<file path="config.mk">
export PLATFORM = asap7
export DESIGN_NAME = fetch_stage_flat
export DESIGN_NICKNAME = d
export VERILOG_FILES = /design/src/rtl/fetch_pkg.sv /design/src/rtl/fetch_stage_if.sv /design/src/rtl/pc_reg.sv /design/src/rtl/fetch_stage.sv /design/src/flat_wrapper.sv
export SDC_FILE = /design/constraint.sdc
export NUM_CORES = 1
export LEC_CHECK = 0
export BUFFER_PORTS_ARGS = -buffer_cell BUFx2_ASAP7_75t_R
export CORE_MARGIN = 1
export CORE_UTILIZATION = 40
export CORNER = BC
export DETAILED_ROUTE_END_ITERATION = 12
export PLACE_DENSITY = 0.63
export SETUP_SLACK_MARGIN = 10.0
export SYNTH_ARGS = -nofsm -noshare
export SYNTH_HDL_FRONTEND = slang
export SYNTH_SLANG_ARGS = --single-unit
</file>
<file path="constraint.sdc">
# times in ps, capacitances in fF
create_clock -name clk -period 260 [get_ports clk]
set_input_delay 39 -clock clk [delete_from_list [all_inputs] [get_ports clk]]
set_output_delay 39 -clock clk [all_outputs]
set_load 1 [all_outputs]
</file>
<file path="src/rtl/fetch_pkg.sv">
// Shared types and constants for the instruction-fetch stage: FSM states, IF/ID field layout, NOP word.
package fetch_pkg;

  typedef enum logic [1:0] {
    S_ISSUE = 2'd0,
    S_WAIT  = 2'd1,
    S_HELD  = 2'd2
  } fetch_state_t;

  localparam int IFID_INSTR_MSB = 63;
  localparam int IFID_INSTR_LSB = 32;
  localparam int IFID_PC_MSB    = 31;
  localparam int IFID_PC_LSB    = 0;

  // sll $0,$0,0
  localparam logic [31:0] NOP_INSTR = 32'h0000_0000;

endpackage

</file>
<file path="src/rtl/fetch_stage_if.sv">
// Instruction-memory handshake: single-cycle request pulse out, one-cycle valid pulse back.
interface fetch_stage_if;

  logic        imem_req;
  logic [31:0] imem_addr;
  logic        imem_valid;
  logic [31:0] imem_rdata;

  modport master (
    output imem_req,
    output imem_addr,
    input  imem_valid,
    input  imem_rdata
  );

  modport slave (
    input  imem_req,
    input  imem_addr,
    output imem_valid,
    output imem_rdata
  );

endinterface

</file>
<file path="src/rtl/pc_reg.sv">
// Program counter: load redirect target beats increment beats hold; pc_plus4 is combinational.
module pc_reg #(
  parameter logic [31:0] RESET_PC = 32'h0000_0000
) (
  input  logic        clk,
  input  logic        rst,
  input  logic        load,
  input  logic        inc,
  input  logic [31:0] target,
  output logic [31:0] pc,
  output logic [31:0] pc_plus4
);

  // 32-bit modulo: 32'hFFFF_FFFC wraps to 0
  assign pc_plus4 = pc + 32'd4;

  always_ff @(posedge clk or posedge rst) begin
    if (rst) begin
      pc <= RESET_PC;
    end else if (load) begin
      pc <= target;
    end else if (inc) begin
      pc <= pc_plus4;
    end
  end

endmodule

</file>
<file path="src/rtl/fetch_stage.sv">
// Fetch stage: PC, one-outstanding imem request, IF/ID register; 2 cycles per instruction, pcHOLD freezes PC and IF/ID.
// Optional FETCH_PERF_CNT_EN adds fetch/stall/flush counters.
module fetch_stage #(
  parameter logic [31:0] RESET_PC  = 32'h0000_0000,
  parameter logic [31:0] NOP_INSTR = fetch_pkg::NOP_INSTR
) (
  input  logic                 clk,
  input  logic                 rst,
  input  logic                 pcHOLD,
  input  logic                 BranchControlSignal,
  input  logic [31:0]          BranchTarget,
  fetch_stage_if.master        imem,
  output logic [63:0]          IFIDReg,
  output logic                 IFIDValid
`ifdef FETCH_PERF_CNT_EN
  ,
  output logic [31:0]          fetch_cnt,
  output logic [31:0]          stall_cnt,
  output logic [31:0]          flush_cnt
`endif
);

  import fetch_pkg::*;

  fetch_state_t state;
  logic         drop;
  logic [31:0]  holdbuf;
  logic [31:0]  pc;
  logic [31:0]  pc_plus4;
  logic         redirect;
  logic         capture_mem;
  logic         release_held;
  logic         advance;

  // A branch seen during a stall is re-evaluated by decode later, so it is ignored here.
  assign redirect     = BranchControlSignal & ~pcHOLD;
  assign capture_mem  = (state == S_WAIT) & imem.imem_valid & ~drop & ~pcHOLD & ~redirect;
  assign release_held = (state == S_HELD) & ~pcHOLD & ~redirect;
  assign advance      = capture_mem | release_held;

  assign imem.imem_req  = (state == S_ISSUE);
  assign imem.imem_addr = pc;

  pc_reg #(
    .RESET_PC (RESET_PC)
  ) u_pc_reg (
    .clk      (clk),
    .rst      (rst),
    .load     (redirect),
    .inc      (advance),
    .target   (BranchTarget),
    .pc       (pc),
    .pc_plus4 (pc_plus4)
  );

  always_ff @(posedge clk or posedge rst) begin
    if (rst) begin
      state     <= S_ISSUE;
      drop      <= 1'b0;
      holdbuf   <= 32'h0;
      IFIDReg   <= {NOP_INSTR, 32'h0};
      IFIDValid <= 1'b0;
    end else if (redirect) begin
      IFIDReg[IFID_INSTR_MSB:IFID_INSTR_LSB] <= NOP_INSTR;
      IFIDReg[IFID_PC_MSB:IFID_PC_LSB]       <= BranchTarget;
      IFIDValid                              <= 1'b0;
      case (state)
        // The request still goes out at the old PC, so its answer must be thrown away.
        S_ISSUE: begin
          drop  <= 1'b1;
          state <= S_WAIT;
        end
        S_WAIT: begin
          if (imem.imem_valid) begin
            drop  <= 1'b0;
            state <= S_ISSUE;
          end else begin
            drop  <= 1'b1;
          end
        end
        default: state <= S_ISSUE;
      endcase
    end else begin
      case (state)
        S_ISSUE: state <= S_WAIT;
        S_WAIT: begin
          if (imem.imem_valid) begin
            if (drop) begin
              drop  <= 1'b0;
              state <= S_ISSUE;
            end else if (pcHOLD) begin
              holdbuf <= imem.imem_rdata;
              state   <= S_HELD;
            end else begin
              IFIDReg[IFID_INSTR_MSB:IFID_INSTR_LSB] <= imem.imem_rdata;
              IFIDReg[IFID_PC_MSB:IFID_PC_LSB]       <= pc_plus4;
              IFIDValid                              <= 1'b1;
              state                                  <= S_ISSUE;
            end
          end else if (!pcHOLD) begin
            IFIDReg[IFID_INSTR_MSB:IFID_INSTR_LSB] <= NOP_INSTR;
            IFIDReg[IFID_PC_MSB:IFID_PC_LSB]       <= pc_plus4;
            IFIDValid                              <= 1'b0;
          end
        end
        S_HELD: begin
          if (!pcHOLD) begin
            IFIDReg[IFID_INSTR_MSB:IFID_INSTR_LSB] <= holdbuf;
            IFIDReg[IFID_PC_MSB:IFID_PC_LSB]       <= pc_plus4;
            IFIDValid                              <= 1'b1;
            state                                  <= S_ISSUE;
          end
        end
        default: state <= S_ISSUE;
      endcase
    end
  end

`ifdef FETCH_PERF_CNT_EN
  always_ff @(posedge clk or posedge rst) begin
    if (rst) begin
      fetch_cnt <= 32'h0;
      stall_cnt <= 32'h0;
      flush_cnt <= 32'h0;
    end else begin
      if (advance)  fetch_cnt <= fetch_cnt + 32'd1;
      if (pcHOLD)   stall_cnt <= stall_cnt + 32'd1;
      if (redirect) flush_cnt <= flush_cnt + 32'd1;
    end
  end
`endif

endmodule

</file>
<file path="src/flat_wrapper.sv">
// flat-port wrapper written by rule: the top's interface ports become plain ports
module fetch_stage_flat import fetch_pkg::*;
#(
  parameter logic [31:0] RESET_PC  = 32'h0000_0000,
  parameter logic [31:0] NOP_INSTR = fetch_pkg::NOP_INSTR
)
  (clk, rst, pcHOLD, BranchControlSignal, BranchTarget, IFIDReg, IFIDValid, imem_imem_req, imem_imem_addr, imem_imem_valid, imem_imem_rdata);
  fetch_stage_if imem_i ();
  input  logic clk;
  input  logic rst;
  input  logic pcHOLD;
  input  logic BranchControlSignal;
  input  logic [31:0] BranchTarget;
  output logic [63:0] IFIDReg;
  output logic IFIDValid;
  output wire logic [$bits(imem_i.imem_req)-1:0] imem_imem_req;
  output wire logic [$bits(imem_i.imem_addr)-1:0] imem_imem_addr;
  input wire logic [$bits(imem_i.imem_valid)-1:0] imem_imem_valid;
  input wire logic [$bits(imem_i.imem_rdata)-1:0] imem_imem_rdata;
  assign imem_imem_req = imem_i.imem_req;
  assign imem_imem_addr = imem_i.imem_addr;
  assign imem_i.imem_valid = imem_imem_valid;
  assign imem_i.imem_rdata = imem_imem_rdata;
  fetch_stage #(.RESET_PC(RESET_PC), .NOP_INSTR(NOP_INSTR)) u_core (.clk(clk), .rst(rst), .pcHOLD(pcHOLD), .BranchControlSignal(BranchControlSignal), .BranchTarget(BranchTarget), .imem(imem_i), .IFIDReg(IFIDReg), .IFIDValid(IFIDValid));
endmodule
</file>
# Word level (Yosys, flattened, before mapping)
# Index checks and enable logic that the tools add are counted.
[word_totals]
rom_bits = 0
mem_count = 0
regBits = 132
mem_bits_rw = 0
latch_bits = 0
wordCells = 64
[op_classes]
n_mux = 28
n_lt_le_gt_ge = 0
n_reduce_logical = 11
shift = 0
n_div = 0
mul = 0
bitwise_logic = 11
eq_ne = 7
addsub = 1
[ops]
columns = ["operator", "n"]
rows = [
  ["$mux 64", 6],
  ["$pmux 64 s2", 1],
  ["$mux 32", 2],
  ["$add 32x3->32 const B", 1],
  ["$mux 2", 6],
  ["$reduce_and 5->1", 2],
  ["$mux 1", 9],
  ["$reduce_bool 2->1", 4],
  ["$and 1x1->1", 7],
  ["$pmux 2 s3", 1],
  ["$reduce_and 3->1", 2],
  ["$ne 4x2->1 const B", 1],
  ["$ne 4x3->1 const B", 1],
  ["$ne 4x4->1 const B", 1],
  ["$pmux 1 s2", 2],
  ["$pmux 2 s2", 1],
  ["$ne 3x2->1 const B", 1],
  ["$not 1->1", 3],
  ["$reduce_bool 3->1", 1],
  ["$eq 2x1->1 const B", 1],
  ["$eq 2x2->1 const B", 1],
  ["$logic_not 2->1", 1],
  ["$ne 2x2->1 const B", 1],
  ["$reduce_and 2->1", 1],
  ["$or 1x1->1", 1],
]

# Longest topological paths before layout
# Gate-level depths: netlist (run 1).
[logic_depth]
ltp_word = 8
mapped_depth = 8
depth_no_buf = 6

# By module
# From an unflattened synthesis (run 1), not the netlist that was laid out.
[hier_totals]
cells_unflattened = 858
hier_area_um2 = 115.546
[by_module_without_submodules]
columns = ["mod", "area_each_um2", "n_inst", "cells_per_inst"]
rows = [
  ["fetch_stage", 78.878, 1, 579],
  ["pc_reg", 36.669, 1, 279],
]

# Worst setup path after synthesis (run 1)
# OpenSTA, ideal clock, no wires.
[synth_path]
path_kind = "reg2reg"
from = "register u_core.u_pc_reg.pc[2]"
to = "register u_core.IFIDReg[27]"
setup_slack_ps = -0.5
arrival_ps = 245.3
n_path_buf = 1
stages_incl_launch_ff = 8
path_cell_list = "DFFASRHQNx1 > OR5x2 > OR4x2 > BUFx6f > OR5x2 > XNOR2x1 > OA211x2 > AOI21x1"
[synth_between]
elab_chain_cells = 6
[synth_rtl]
columns = ["item", "line", "rtl"]
rows = [
  ["start, declared", "pc_reg.sv:10", "output logic [31:0] pc,"],
  ["start signal, assigned", "pc_reg.sv:21", "pc <= target;"],
  ["start signal, assigned", "pc_reg.sv:23", "pc <= pc_plus4;"],
  ["$add 32x3->32 *", "pc_reg.sv:15", "assign pc_plus4 = pc + 32'd4;"],
  ["$mux 64", "fetch_stage.sv:91", "end else if (pcHOLD) begin"],
  ["$mux 64", "fetch_stage.sv:88", "if (drop) begin"],
  ["$mux 64", "fetch_stage.sv:87", "if (imem.imem_valid) begin"],
  ["$pmux 64 s2 *", "fetch_stage.sv:84", "case (state)"],
  ["$mux 64 *", "fetch_stage.sv:63", "end else if (redirect) begin"],
  ["end signal, assigned", "fetch_stage.sv:61", "IFIDReg <= {NOP_INSTR, 32'h0};"],
  ["end signal, assigned by index", "fetch_stage.sv:65", "IFIDReg[IFID_PC_MSB:IFID_PC_LSB] <= BranchTarget;"],
  ["end signal, assigned by index", "fetch_stage.sv:95", "IFIDReg[IFID_INSTR_MSB:IFID_INSTR_LSB] <= imem.imem_rdata;"],
  ["end, declared", "fetch_stage.sv:13", "output logic [63:0] IFIDReg,"],
]
# Mark *: on every way between the ends. The rest lies on a longest branch, timed or not. The select of a mux whose other input is x is not followed.
# A chain may end at the register's enable or synchronous reset.

# Final worst setup path (run 1)
[layout_path]
from = "register u_core.state[1]"
to = "register u_core.IFIDReg[40]"
[layout_between]
elab_chain_cells = 3
[layout_rtl]
columns = ["item", "line", "rtl"]
rows = [
  ["start, declared", "fetch_stage.sv:25", "fetch_state_t state;"],
  ["start signal, assigned", "fetch_stage.sv:58", "state <= S_ISSUE;"],
  ["start signal, assigned", "fetch_stage.sv:71", "state <= S_WAIT;"],
  ["start signal, assigned", "fetch_stage.sv:76", "state <= S_ISSUE;"],
  ["$eq 2x1->1 or $eq 2x2->1 (tied branches)", "fetch_stage.sv:84", ""],
  ["$ne 4x4->1 (no line), or another cell as far along", "--", ""],
  ["$reduce_and 5->1 (no line) or $mux 64 (tied branches)", "--", ""],
  ["end signal, assigned by index", "fetch_stage.sv:95", ""],
  ["end signal, assigned by index", "fetch_stage.sv:96", "IFIDReg[IFID_PC_MSB:IFID_PC_LSB] <= pc_plus4;"],
  ["end signal, assigned by index", "fetch_stage.sv:102", "IFIDReg[IFID_PC_MSB:IFID_PC_LSB] <= pc_plus4;"],
]
# Several ways; a longest one is shown, not always the timed one.

==> results of run 1 <==
==> what timing repair did <==
action | in CTS | in global routing
hold buffers | 38 | 1
resized for setup | 0 | 1
setup buffers | 0 | 4
endpoints found under the setup margin | 0 | 44
hold endpoints to repair | 70 | 1
==> layout by cell type, fill, tap and decap left out, types with 6 or more instances in the layout <==
cell,n
AND2x2,13
AND3x1,16
AND4x1,34
AO21x1,101
AO221x1,7
AO32x1,6
AOI21x1,17
BUFx10,16
BUFx2,207
BUFx3,37
BUFx6f,8
DFFASRHQNx1,132
INVx1,104
NAND2x1,94
OA211x2,10
OA21x2,73
OAI21x1,11
OR2x2,10
OR3x1,15
OR4x1,7
TIEHIx1,132
XNOR2x2,15
==> path summary, 6_finish.rpt <==
check                                         from                 end  slack (ps)  cells past startpoint
worst max-delay path               u_core.state[1]  u_core.IFIDReg[40]          12                      7
worst min-delay path              BranchTarget[22]  u_core.IFIDReg[22]           4                      3
worst max register to register     u_core.state[1]  u_core.IFIDReg[40]          12                      7
worst min register to register  u_core.IFIDReg[25]  u_core.IFIDReg[25]          39                      1
max in group asynchronous                      rst  u_core.IFIDReg[24]         179                      4
min in group asynchronous                      rst  u_core.IFIDReg[56]           5                      3
==> per-layer routing <==
metal	global-route usage	wire, um	vias up
M7	0	0	-
M6	0	0	0
M5	0.03015	107	0
M4	0.03036	264	113
M3	0.1803	1195	526
M2	0.2270	1019	4680
M1	-	-	3092
==> cells in the mapped netlist, types with 5 or more instances <==
master | instances | area [um^2]
AO22x1 | 5 | 0.6561
AND3x1 | 16 | 1.400
OA211x2 | 10 | 1.166
OR5x1 | 5 | 0.5832
AO32x1 | 6 | 0.6998
OA21x2 | 72 | 7.348
DFFASRHQNx1 | 132 | 50.04
OR2x2 | 10 | 0.8748
AOI21x1 | 17 | 1.983
AO221x1 | 7 | 1.021
BUFx2 | 51 | 3.718
OR4x1 | 7 | 0.7144
INVx1 | 105 | 4.593
AO21x1 | 101 | 8.835
XNOR2x2 | 15 | 2.406
AND2x2 | 13 | 1.137
AND4x1 | 34 | 3.470
OAI21x1 | 11 | 1.283
NAND2x1 | 95 | 8.311
OR3x1 | 16 | 1.400
==> logic make-up after synthesis <==
kind of cell,share of synthesized area
compound gates,0.2288
simple gates,0.1839
buf+inv,0.08105
flops,0.4796
xor+xnor,0.02627
other cells,0.0004192
==> stage by stage <==
stage | power [mW] | setup slack (ps)
after global routing | 3.328 | 9.784
final | 3.227 | 12.10
after global placement | 2.388 | 15.03
after CTS | 3.230 | 11.65
after detailed placement | 2.392 | 13.82
after floorplan | 2.054 | -0.4794
==> layout make-up <==
cell class | instances | area [um^2] | area share
inverters | 105 | 4.622 | 0.03439
well taps | 118 | 3.441 | 0.02560
clock buffers | 23 | 4.389 | 0.03266
clock inverters | 9 | 0.8019 | 0.005967
multi-input cells | 460 | 45.97 | 0.3421
flip-flops and latches | 132 | 50.04 | 0.3724
tie cells | 132 | 5.774 | 0.04296
repair buffers | 250 | 19.35 | 0.1440
==> power groups by stage <==
| stage | Sequential, mW | Combinational (mW) | Clock [mW] |
|---|---|---|---|
| finish | 1.21 | 1.19 | 0.824 |
| global route | 1.22 | 1.25 | 0.852 |
| CTS | 1.21 | 1.19 | 0.833 |
| detailed placement | 1.22 | 1.17 | 0 |
| global placement | 1.22 | 1.17 | 0 |
| floorplan | 1.23 | 0.825 | 0 |
==> critical path, delay by kind of cell, from the launching register on <==
family                 cells  cell delay (ps)
AND/OR/NAND/NOR            3               74
AO/OA/AOI/OAI              1               12
buffers and inverters      3               68
flip-flops                 1               52
==> impl_metrics.csv, run 1 <==
group,metric,value,unit
power,p_int,2.170,mW
cells_and_area,drive_gt1_frac,0.3753,
power,p_clk_frac,0.255,
cells_and_area,layout.nets,1167,
global_routing,grt_overflow,0,
place,portBuffers,166,
timing,tightest_slew,127.4,ps
synthesis,syn_area_per_cell,0.1393,um^2
cts,cts_tree,"built",
setup_path,slowest_stage,"DFFASRHQNx1",
place,place_congestion,0.5522,
timing,fin_setup_tns,0,ps
die,fp.coreArea,256.3,um^2
timing,rsz0062_at_grt,"true",
cts,cts.htree.levels,4,
synthesis,ys_seq_area_frac,0.4796,
die,num_io_pins,167,
status,status,"completed",
timing,setup_viol,0,
power,vdd_drop_max,7.491,mV
cells_and_area,diodes,0,
timing,maxSlewViolCount,0,
setup_path,path_class,"reg2reg",
routing,drt-pass1-iter-count,4,
die,initial_core_util,0.4070,
cts,cts_buffers,17,
place,placed_cells,1153,
power,p_per_area,24020,nW/um^2
synthesis,syn_area,104.3,um^2
cells_and_area,fin_cells,1229,
routing,routed_wl,2.586,mm
place,dpl_cell_area,125.9,um^2
setup_path,crit_arrival,294,ps
cts,clk_pin_slew,12,ps
cells_and_area,largest_reg_flops,64,
routing,routedWlPerCell,2.104,um
place,post-dp-hpwl,1.765,mm
timing,skew,4.507,ps
global_routing,track_usage,0.09469,
min_path,hold_class,"in2reg",
die,dieArea,329.4,um^2
routing,antenna_left,0,
routing,drc,0,
power,p_leak,68.05,nW
global_routing,grt_pass1_wl,3.943,mm
die,die_x,18.15,um
cells_and_area,nFillCells,1444,
synthesis,yosys_warnings,1,
timing,period_minus_slack,247.9,ps
power,power_switching,1.058,mW
setup_path,worstSetupStartpointType,"flop",
job,maxCapViolCount,0,
setup_path,cp-end-kind,"flop",
die,rows,59,
synthesis,ys.flop_type,"DFFASRHQNx1",
global_routing,grt_pass1_vias,7740,
setup_path,crit_chain,"INVx1 -> BUFx3 -> AND2x2 -> BUFx6f -> NAND2x1 -> AND4x1 -> AO21x1",
setup_path,crit_path_max_fanout,35,
cts,clk_latency,62,ps
synthesis,syn_inst,749,
synthesis,synth_cell_type_count,31,
cts,cts-root-buf,"BUFx4",
cts,clockBufferDepth,2,
cells_and_area,final_cell_area,134.4,um^2
power,combPwrFrac,0.370,
global_routing,grt_max_degree,52,
synthesis,ys_async_sr_fraction,1.000,
power,seq_power_share,0.374,
setup_path,slowest_delay,52,ps
setup_path,cp_data_required_time,306,ps
cts,cts_sinks,132,
timing,min_period_over_period,0.9535,
routing,vias,8411,
routing,drt_first_iter_violations,170,
cells_and_area,syn2layout_area_growth,28.80,%
power,switching_share,0.3277,
cells_and_area,post-route-util,0.5242,
timing,whs,3.665,ps
timing,hold_violations,0,
routing,viasPerCell,6.844,
synthesis,synth_seq_cells,132,
die,die_h,18.15,um
timing,fmax,4034,MHz
timing,slew-limit-headroom,0.6019,
No activity file was read; power rests on OpenSTA's default activity.
==> inputs of run 2 (changes only) <==
--- a/config.mk
+++ b/config.mk
@@ -6,11 +6,13 @@
 export NUM_CORES = 1
 export LEC_CHECK = 0
 export BUFFER_PORTS_ARGS = -buffer_cell BUFx2_ASAP7_75t_R
+export CELL_PAD_IN_SITES_DETAIL_PLACEMENT = 1
+export CELL_PAD_IN_SITES_GLOBAL_PLACEMENT = 1
 export CORE_MARGIN = 1
 export CORE_UTILIZATION = 40
 export CORNER = BC
 export DETAILED_ROUTE_END_ITERATION = 12
-export PLACE_DENSITY = 0.63
+export PLACE_DENSITY = 0.76
 export SETUP_SLACK_MARGIN = 10.0
 export SYNTH_ARGS = -nofsm -noshare
 export SYNTH_HDL_FRONTEND = slang
==> run 2 against run 1 <==
Against the previous run: die area unchanged; sequential power about the same; total power shrank 0.98%; non-clock buffer count increased by 10; fmax decreased by 1.8%; highest routed layer unchanged; wire length is 4.8% higher; sequential share of layout area fell by 0.20 points; critical endpoint is now u_core.IFIDReg[16]; flip-flop and latch count unchanged.
==> impl_metrics.csv, run 2 (synthesized netlist as in run 1, its figures left out) <==
group,metric,value,unit
setup_path,cp_data_required_time,306,ps
routing,drt-pass1-iter-count,3,
routing,drc,0,
timing,worst_slack,7.647,ps
power,design_power_total,3.195,mW
die,initial_core_util,0.4070,
timing,skew,4.487,ps
setup_path,cp-end-kind,"flop",
global_routing,grt_max_degree,42,
die,die_h,18.15,um
place,portBuffers,166,
routing,routedWlPerCell,2.188,um
routing,wl_m4,250,um
status,status,"completed",
cts,cts.htree.levels,4,
place,dp_slack,6.097,ps
timing,min_period_over_period,0.9706,
cells_and_area,final_cell_area,135.1,um^2
cells_and_area,syn2layout_area_growth,29.49,%
power,p_leak,68.73,nW
global_routing,track_usage,0.1000,
routing,antenna_left,0,
timing,period_minus_slack,252.4,ps
global_routing,grt_pass1_wl,4.176,mm
cells_and_area,layout.nets,1176,
timing,hold_violations,0,
die,num_io_pins,167,
place,post-dp-hpwl,1.905,mm
cells_and_area,largest_reg_flops,64,
cts,cts_tree,"built",
setup_path,worstSetupStartpointType,"flop",
routing,wl_m3,1.260,mm
cells_and_area,final_cell_mix,"BUFx2, DFFASRHQNx1, TIEHIx1, INVx1, AO21x1",
setup_path,crit_arrival,298,ps
timing,whs,2.990,ps
cells_and_area,diodes,0,
routing,vias,8460,
cts,cts-root-buf,"BUFx4",
setup_path,crit_path_max_fanout,8,
routing,m2_length,1.103,mm
timing,tightest_slew,112.3,ps
job,maxCapViolCount,0,
cts,clockBufferDepth,2,
die,dieArea,329.4,um^2
routing,routed_wl,2.709,mm
global_routing,grt_overflow,0,
timing,slew-limit-headroom,0.6491,
global_routing,grt_pass1_vias,8030,
die,rows,59,
die,fp.coreArea,256.3,um^2
timing,fmax,3963,MHz
routing,drt_first_iter_violations,162,
power,p_per_area,23650,nW/um^2
cts,cts_buffers,17,
cells_and_area,post-route-util,0.5270,
cells_and_area,nFillCells,1851,
cells_and_area,final_common_cell,"BUFx2",
cts,clk_pin_slew,13,ps
routing,viasPerCell,6.834,
min_path,hold_class,"in2reg",
cts,cts_sinks,132,
cts,clk_latency,62,ps
place,place_congestion,0.5765,
setup_path,path_class,"reg2reg",
cells_and_area,drive_gt1_frac,0.3804,
timing,setup_viol,0,
timing,maxSlewViolCount,0,
place,dpl_cell_area,126.6,um^2
die,die_x,18.15,um
power,vdd_drop_max,7.990,mV
timing,rsz0062_at_grt,"true",
[run 2: cell types whose count changed in the layout (fill, tap and decap cells not counted), sizes merged]
cell,before,now
CKINVDC,0,1
BUF,273,279
INV,114,117
OA21,73,72
[run 2: what timing repair did]
item | CTS | global route
hold buffers | 38 | 4
setup buffers | 2 | 2
gates resized for setup | 0 | 1
endpoints found under the setup margin | 2 | 6
pin swaps | 2 | 5
hold endpoints to repair | 44 | 4
[run 2: cell type report]
class,count,area (um^2),share of cell area
Tap cell,118,3.441,0.02547
Clock buffer,19,3.674,0.02720
Inverter,105,4.622,0.03421
Clock inverter,13,1.385,0.01025
Multi-Input combinational cell,459,45.87,0.3395
Sequential cell,132,50.04,0.3704
Tie cell,132,5.774,0.04274
Timing Repair Buffer,260,20.30,0.1502
[run 2: layer usage]
| metal | GRT usage | share of wire | up-vias |
|---|---|---|---|
| M5 | 0.02605 | 0.035 | 0 |
| M6 | 0 | 0 | 0 |
| M7 | 0 | 0 | - |
| M1 | - | - | 3109 |
| M3 | 0.1937 | 0.47 | 500 |
| M2 | 0.2436 | 0.41 | 4736 |
| M4 | 0.02940 | 0.092 | 115 |
[run 2: power breakdown]
part	switching, mW	internal [mW]	total, mW
clock	0.356	0.425	0.781
sequential	0.176	1.03	1.21
combinational	0.554	0.649	1.20
[run 2: final timing paths]
kind | slack (ps) | to | start | depth (start not counted)
min reg2reg | 40 | u_core.IFIDReg[16] | u_core.IFIDReg[16] | 1
max | 8 | u_core.IFIDReg[16] | u_core.u_pc_reg.pc[6] | 7
max reg2reg | 8 | u_core.IFIDReg[16] | u_core.u_pc_reg.pc[6] | 7
min | 3 | u_core.IFIDReg[19] | BranchTarget[19] | 3
min in group asynchronous | 3 | u_core.IFIDReg[0] | rst | 3
max in group asynchronous | 185 | u_core.IFIDReg[25] | rst | 4
[run 2: metrics by stage]
stage / setup TNS [ps] / std cells
floorplan: -0.4794 / 880
global placement: 0 / 1160
detailed placement: 0 / 1160
CTS: 0 / 1232
global route: 0 / 1238
finish: 0 / 1238
[run 2: critical path: stages, from the launching register on]
cell	delay [ps]
DFFASRHQNx1	42
OR5x2	42
OR4x2	44
BUFx3	20
OR4x1	34
XNOR2x2	22
OA211x2	23
AOI21x1	9
==> inputs of run 3 (changes only) <==
--- a/config.mk
+++ b/config.mk
@@ -8,11 +8,13 @@
 export BUFFER_PORTS_ARGS = -buffer_cell BUFx2_ASAP7_75t_R
 export CELL_PAD_IN_SITES_DETAIL_PLACEMENT = 1
 export CELL_PAD_IN_SITES_GLOBAL_PLACEMENT = 1
+export CORE_ASPECT_RATIO = 0.5
 export CORE_MARGIN = 1
 export CORE_UTILIZATION = 40
 export CORNER = BC
 export DETAILED_ROUTE_END_ITERATION = 12
 export PLACE_DENSITY = 0.76
+export RECOVER_POWER = 100
 export SETUP_SLACK_MARGIN = 10.0
 export SYNTH_ARGS = -nofsm -noshare
 export SYNTH_HDL_FRONTEND = slang
==> run 3 against run 2 <==
Against the previous run: the flow now finishes with violations (max-capacitance violations, max-slew violations); clock-buffer cell count is 10 higher; non-clock buffer count is 12 lower; flip-flop and latch count stayed put; clock power is 43% higher; combinational power hardly changed; register-to-register slack better by 4 ps.
==> impl_metrics.csv, run 3 (synthesized netlist as in run 1, its figures left out) <==
group,metric,value,unit
cts,clk_pin_slew,9,ps
setup_path,cp.depth,7,
cts,cts_buffers,17,
timing,min_period_over_period,0.9567,
cells_and_area,largest_reg_flops,64,
power,combPwrFrac,0.336,
routing,viasPerCell,7.182,
min_path,hold_class,"in2reg",
cts,cts-root-buf,"BUFx8",
power,p_per_area,26140,nW/um^2
min_path,hp-start,"pcHOLD",
setup_path,worstSetupStartpointType,"flop",
global_routing,grt_pass1_vias,8410,
status,status,"complete, but fails checks",
setup_path,path_buf_inv,1,
cells_and_area,final_cell_area,134.5,um^2
global_routing,grt_pass1_wl,4.257,mm
cts,cts_sinks,132,
power,power_switching,1.078,mW
timing,rsz0062_at_grt,"true",
power,vdd_drop_max,9.829,mV
place,dpl_cell_area,124.7,um^2
die,fp.coreArea,258.4,um^2
routing,routed_wl,2.701,mm
min_path,min_delay_path_depth,2,
die,die_x,24.84,um
die,num_io_pins,167,
place,post-dp-hpwl,1.889,mm
routing,drc,0,
cells_and_area,diodes,0,
global_routing,track_usage,0.09993,
global_routing,grt_max_degree,51,
timing,fin_setup_tns,0,ps
place,place_congestion,0.5442,
status,violations,"max-capacitance violations, max-slew violations",
routing,drt-pass1-iter-count,4,
routing,vias,8546,
job,maxCapViolCount,1,
routing,wl_m3,1.416,mm
setup_path,crit_path_max_fanout,8,
timing,fmax,4020,MHz
routing,m2_length,954,um
cts,clk_latency,62,ps
setup_path,cp_data_required_time,304,ps
setup_path,reg2reg_slack,11,ps
setup_path,path_class,"reg2reg",
setup_path,r2r-start,"u_core.u_pc_reg.pc[2]",
routing,wl_m4,219,um
cells_and_area,layout.nets,1164,
setup_path,crit_chain,"OR5x2 -> OR4x2 -> BUFx2 -> OR4x1 -> XNOR2x2 -> OA211x2 -> AOI21x1",
die,rows,42,
power,switching_share,0.3067,
setup_path,reg2reg_to,"u_core.IFIDReg[16]",
power,p_leak,69.08,nW
setup_path,slowest_stage,"OR4x2",
die,dieArea,333.4,um^2
power,p_int,2.438,mW
cells_and_area,syn2layout_area_growth,28.91,%
routing,drt_first_iter_violations,192,
cts,clockBufferDepth,2,
die,initial_core_util,0.4037,
routing,routedWlPerCell,2.270,um
setup_path,crit_arrival,293,ps
cells_and_area,final_common_cell,"BUFx2",
die,die_h,13.42,um
timing,period_minus_slack,248.7,ps
cells_and_area,nFillCells,1838,
timing,maxSlewViolCount,51,
power,seq_power_share,0.345,
min_path,whs_endpoint,"u_core.state[1]",
timing,tightest_slew,329.2,ps
power,p_clk_frac,0.319,
timing,slew-limit-headroom,-0.02870,
setup_path,reg2reg_depth,7,
place,portBuffers,166,
cts,cts.htree.levels,4,
global_routing,grt_overflow,0,
cells_and_area,drive_gt1_frac,0.3689,
cells_and_area,final_cell_mix,"BUFx2, DFFASRHQNx1, TIEHIx1, INVx1, AO21x1",
cts,cts_tree,"built",
setup_path,cpLargestDelayFamily,"simple AND/OR/NAND/NOR gates",
timing,setup_viol,0,
timing,skew,6.828,ps
setup_path,cp-end-kind,"flop",
routing,antenna_left,0,
timing,hold_violations,0,
setup_path,slowest_delay,42,ps
## run 3: cell types whose count changed in the layout (fill, tap and decap cells not counted), sizes merged
| cell | delta |
|---|---|
| BUF | -2 |
| CKINVDC | -1 |
| INV | -11 |
## run 3: layer usage
metal / vias up / GRT usage / part of all wire
M5: 0 / 0.02855 / 0.041
M4: 154 / 0.03168 / 0.081
M3: 507 / 0.2159 / 0.52
M6: 0 / 0 / 0
M1: 3082 / - / -
M2: 4803 / 0.2108 / 0.35
M7: - / 0 / 0
## run 3: timing repair
action                                 CTS  global route
setup endpoints to repair                3             2
hold buffers                            34             0
cloned                                   0             0
resized for setup                        0             1
setup buffers                            2             5
endpoints found under the hold margin   36             0
pin swaps                                2             6
## run 3: worst max-delay path by stage
| stage | startpoint | endpoint |
|---|---|---|
| finish | u_core.u_pc_reg.pc[2] | u_core.IFIDReg[16] |
| CTS | u_core.u_pc_reg.pc[19] | u_core.IFIDReg[27] |
| floorplan | u_core.u_pc_reg.pc[2] | u_core.IFIDReg[27] |
| global route | u_core.u_pc_reg.pc[5] | u_core.IFIDReg[16] |
| global placement | u_core.u_pc_reg.pc[4] | u_core.IFIDReg[22] |
| detailed placement | u_core.u_pc_reg.pc[4] | u_core.IFIDReg[22] |
## run 3: power groups by stage
stage          Combinational (mW)  Clock [mW]  Sequential (mW)
3_3_place_gp                 1.16           0             1.22
3_5_place_dp                 1.17           0             1.23
5_1_grt                      1.24        1.16             1.23
2_1_floorplan               0.825           0             1.23
6_report                     1.18        1.12             1.21
4_1_cts                      1.20        1.13             1.22
## run 3: through the flow
stage | utilization | worst slack (ps) | cells | hold slack (ps) | total power, mW
after CTS | 0.5210 | 10.24 | 1185 | 1.963 | 3.538
after global routing | 0.5205 | 7.809 | 1190 | 0.7459 | 3.625
after global placement | 0.4826 | 10.77 | 1119 | 39.17 | 2.382
after floorplan | - | -0.4794 | 880 | 37.25 | 2.054
after detailed placement | 0.4826 | 9.784 | 1119 | 39.37 | 2.398
final | 0.5205 | 11.26 | 1190 | 3.301 | 3.516
## run 3: area by class of cell
class                   count  area [um^2]  area share
clock buffers              29        7.173     0.05333
repair buffers            248        18.56      0.1380
inverters                 105        4.593     0.03415
multi-input cells         459        45.82      0.3407
flip-flops and latches    132        50.04      0.3720
well taps                  84        2.449     0.01821
tie cells                 132        5.774     0.04293
clock inverters             1      0.08748   0.0006504
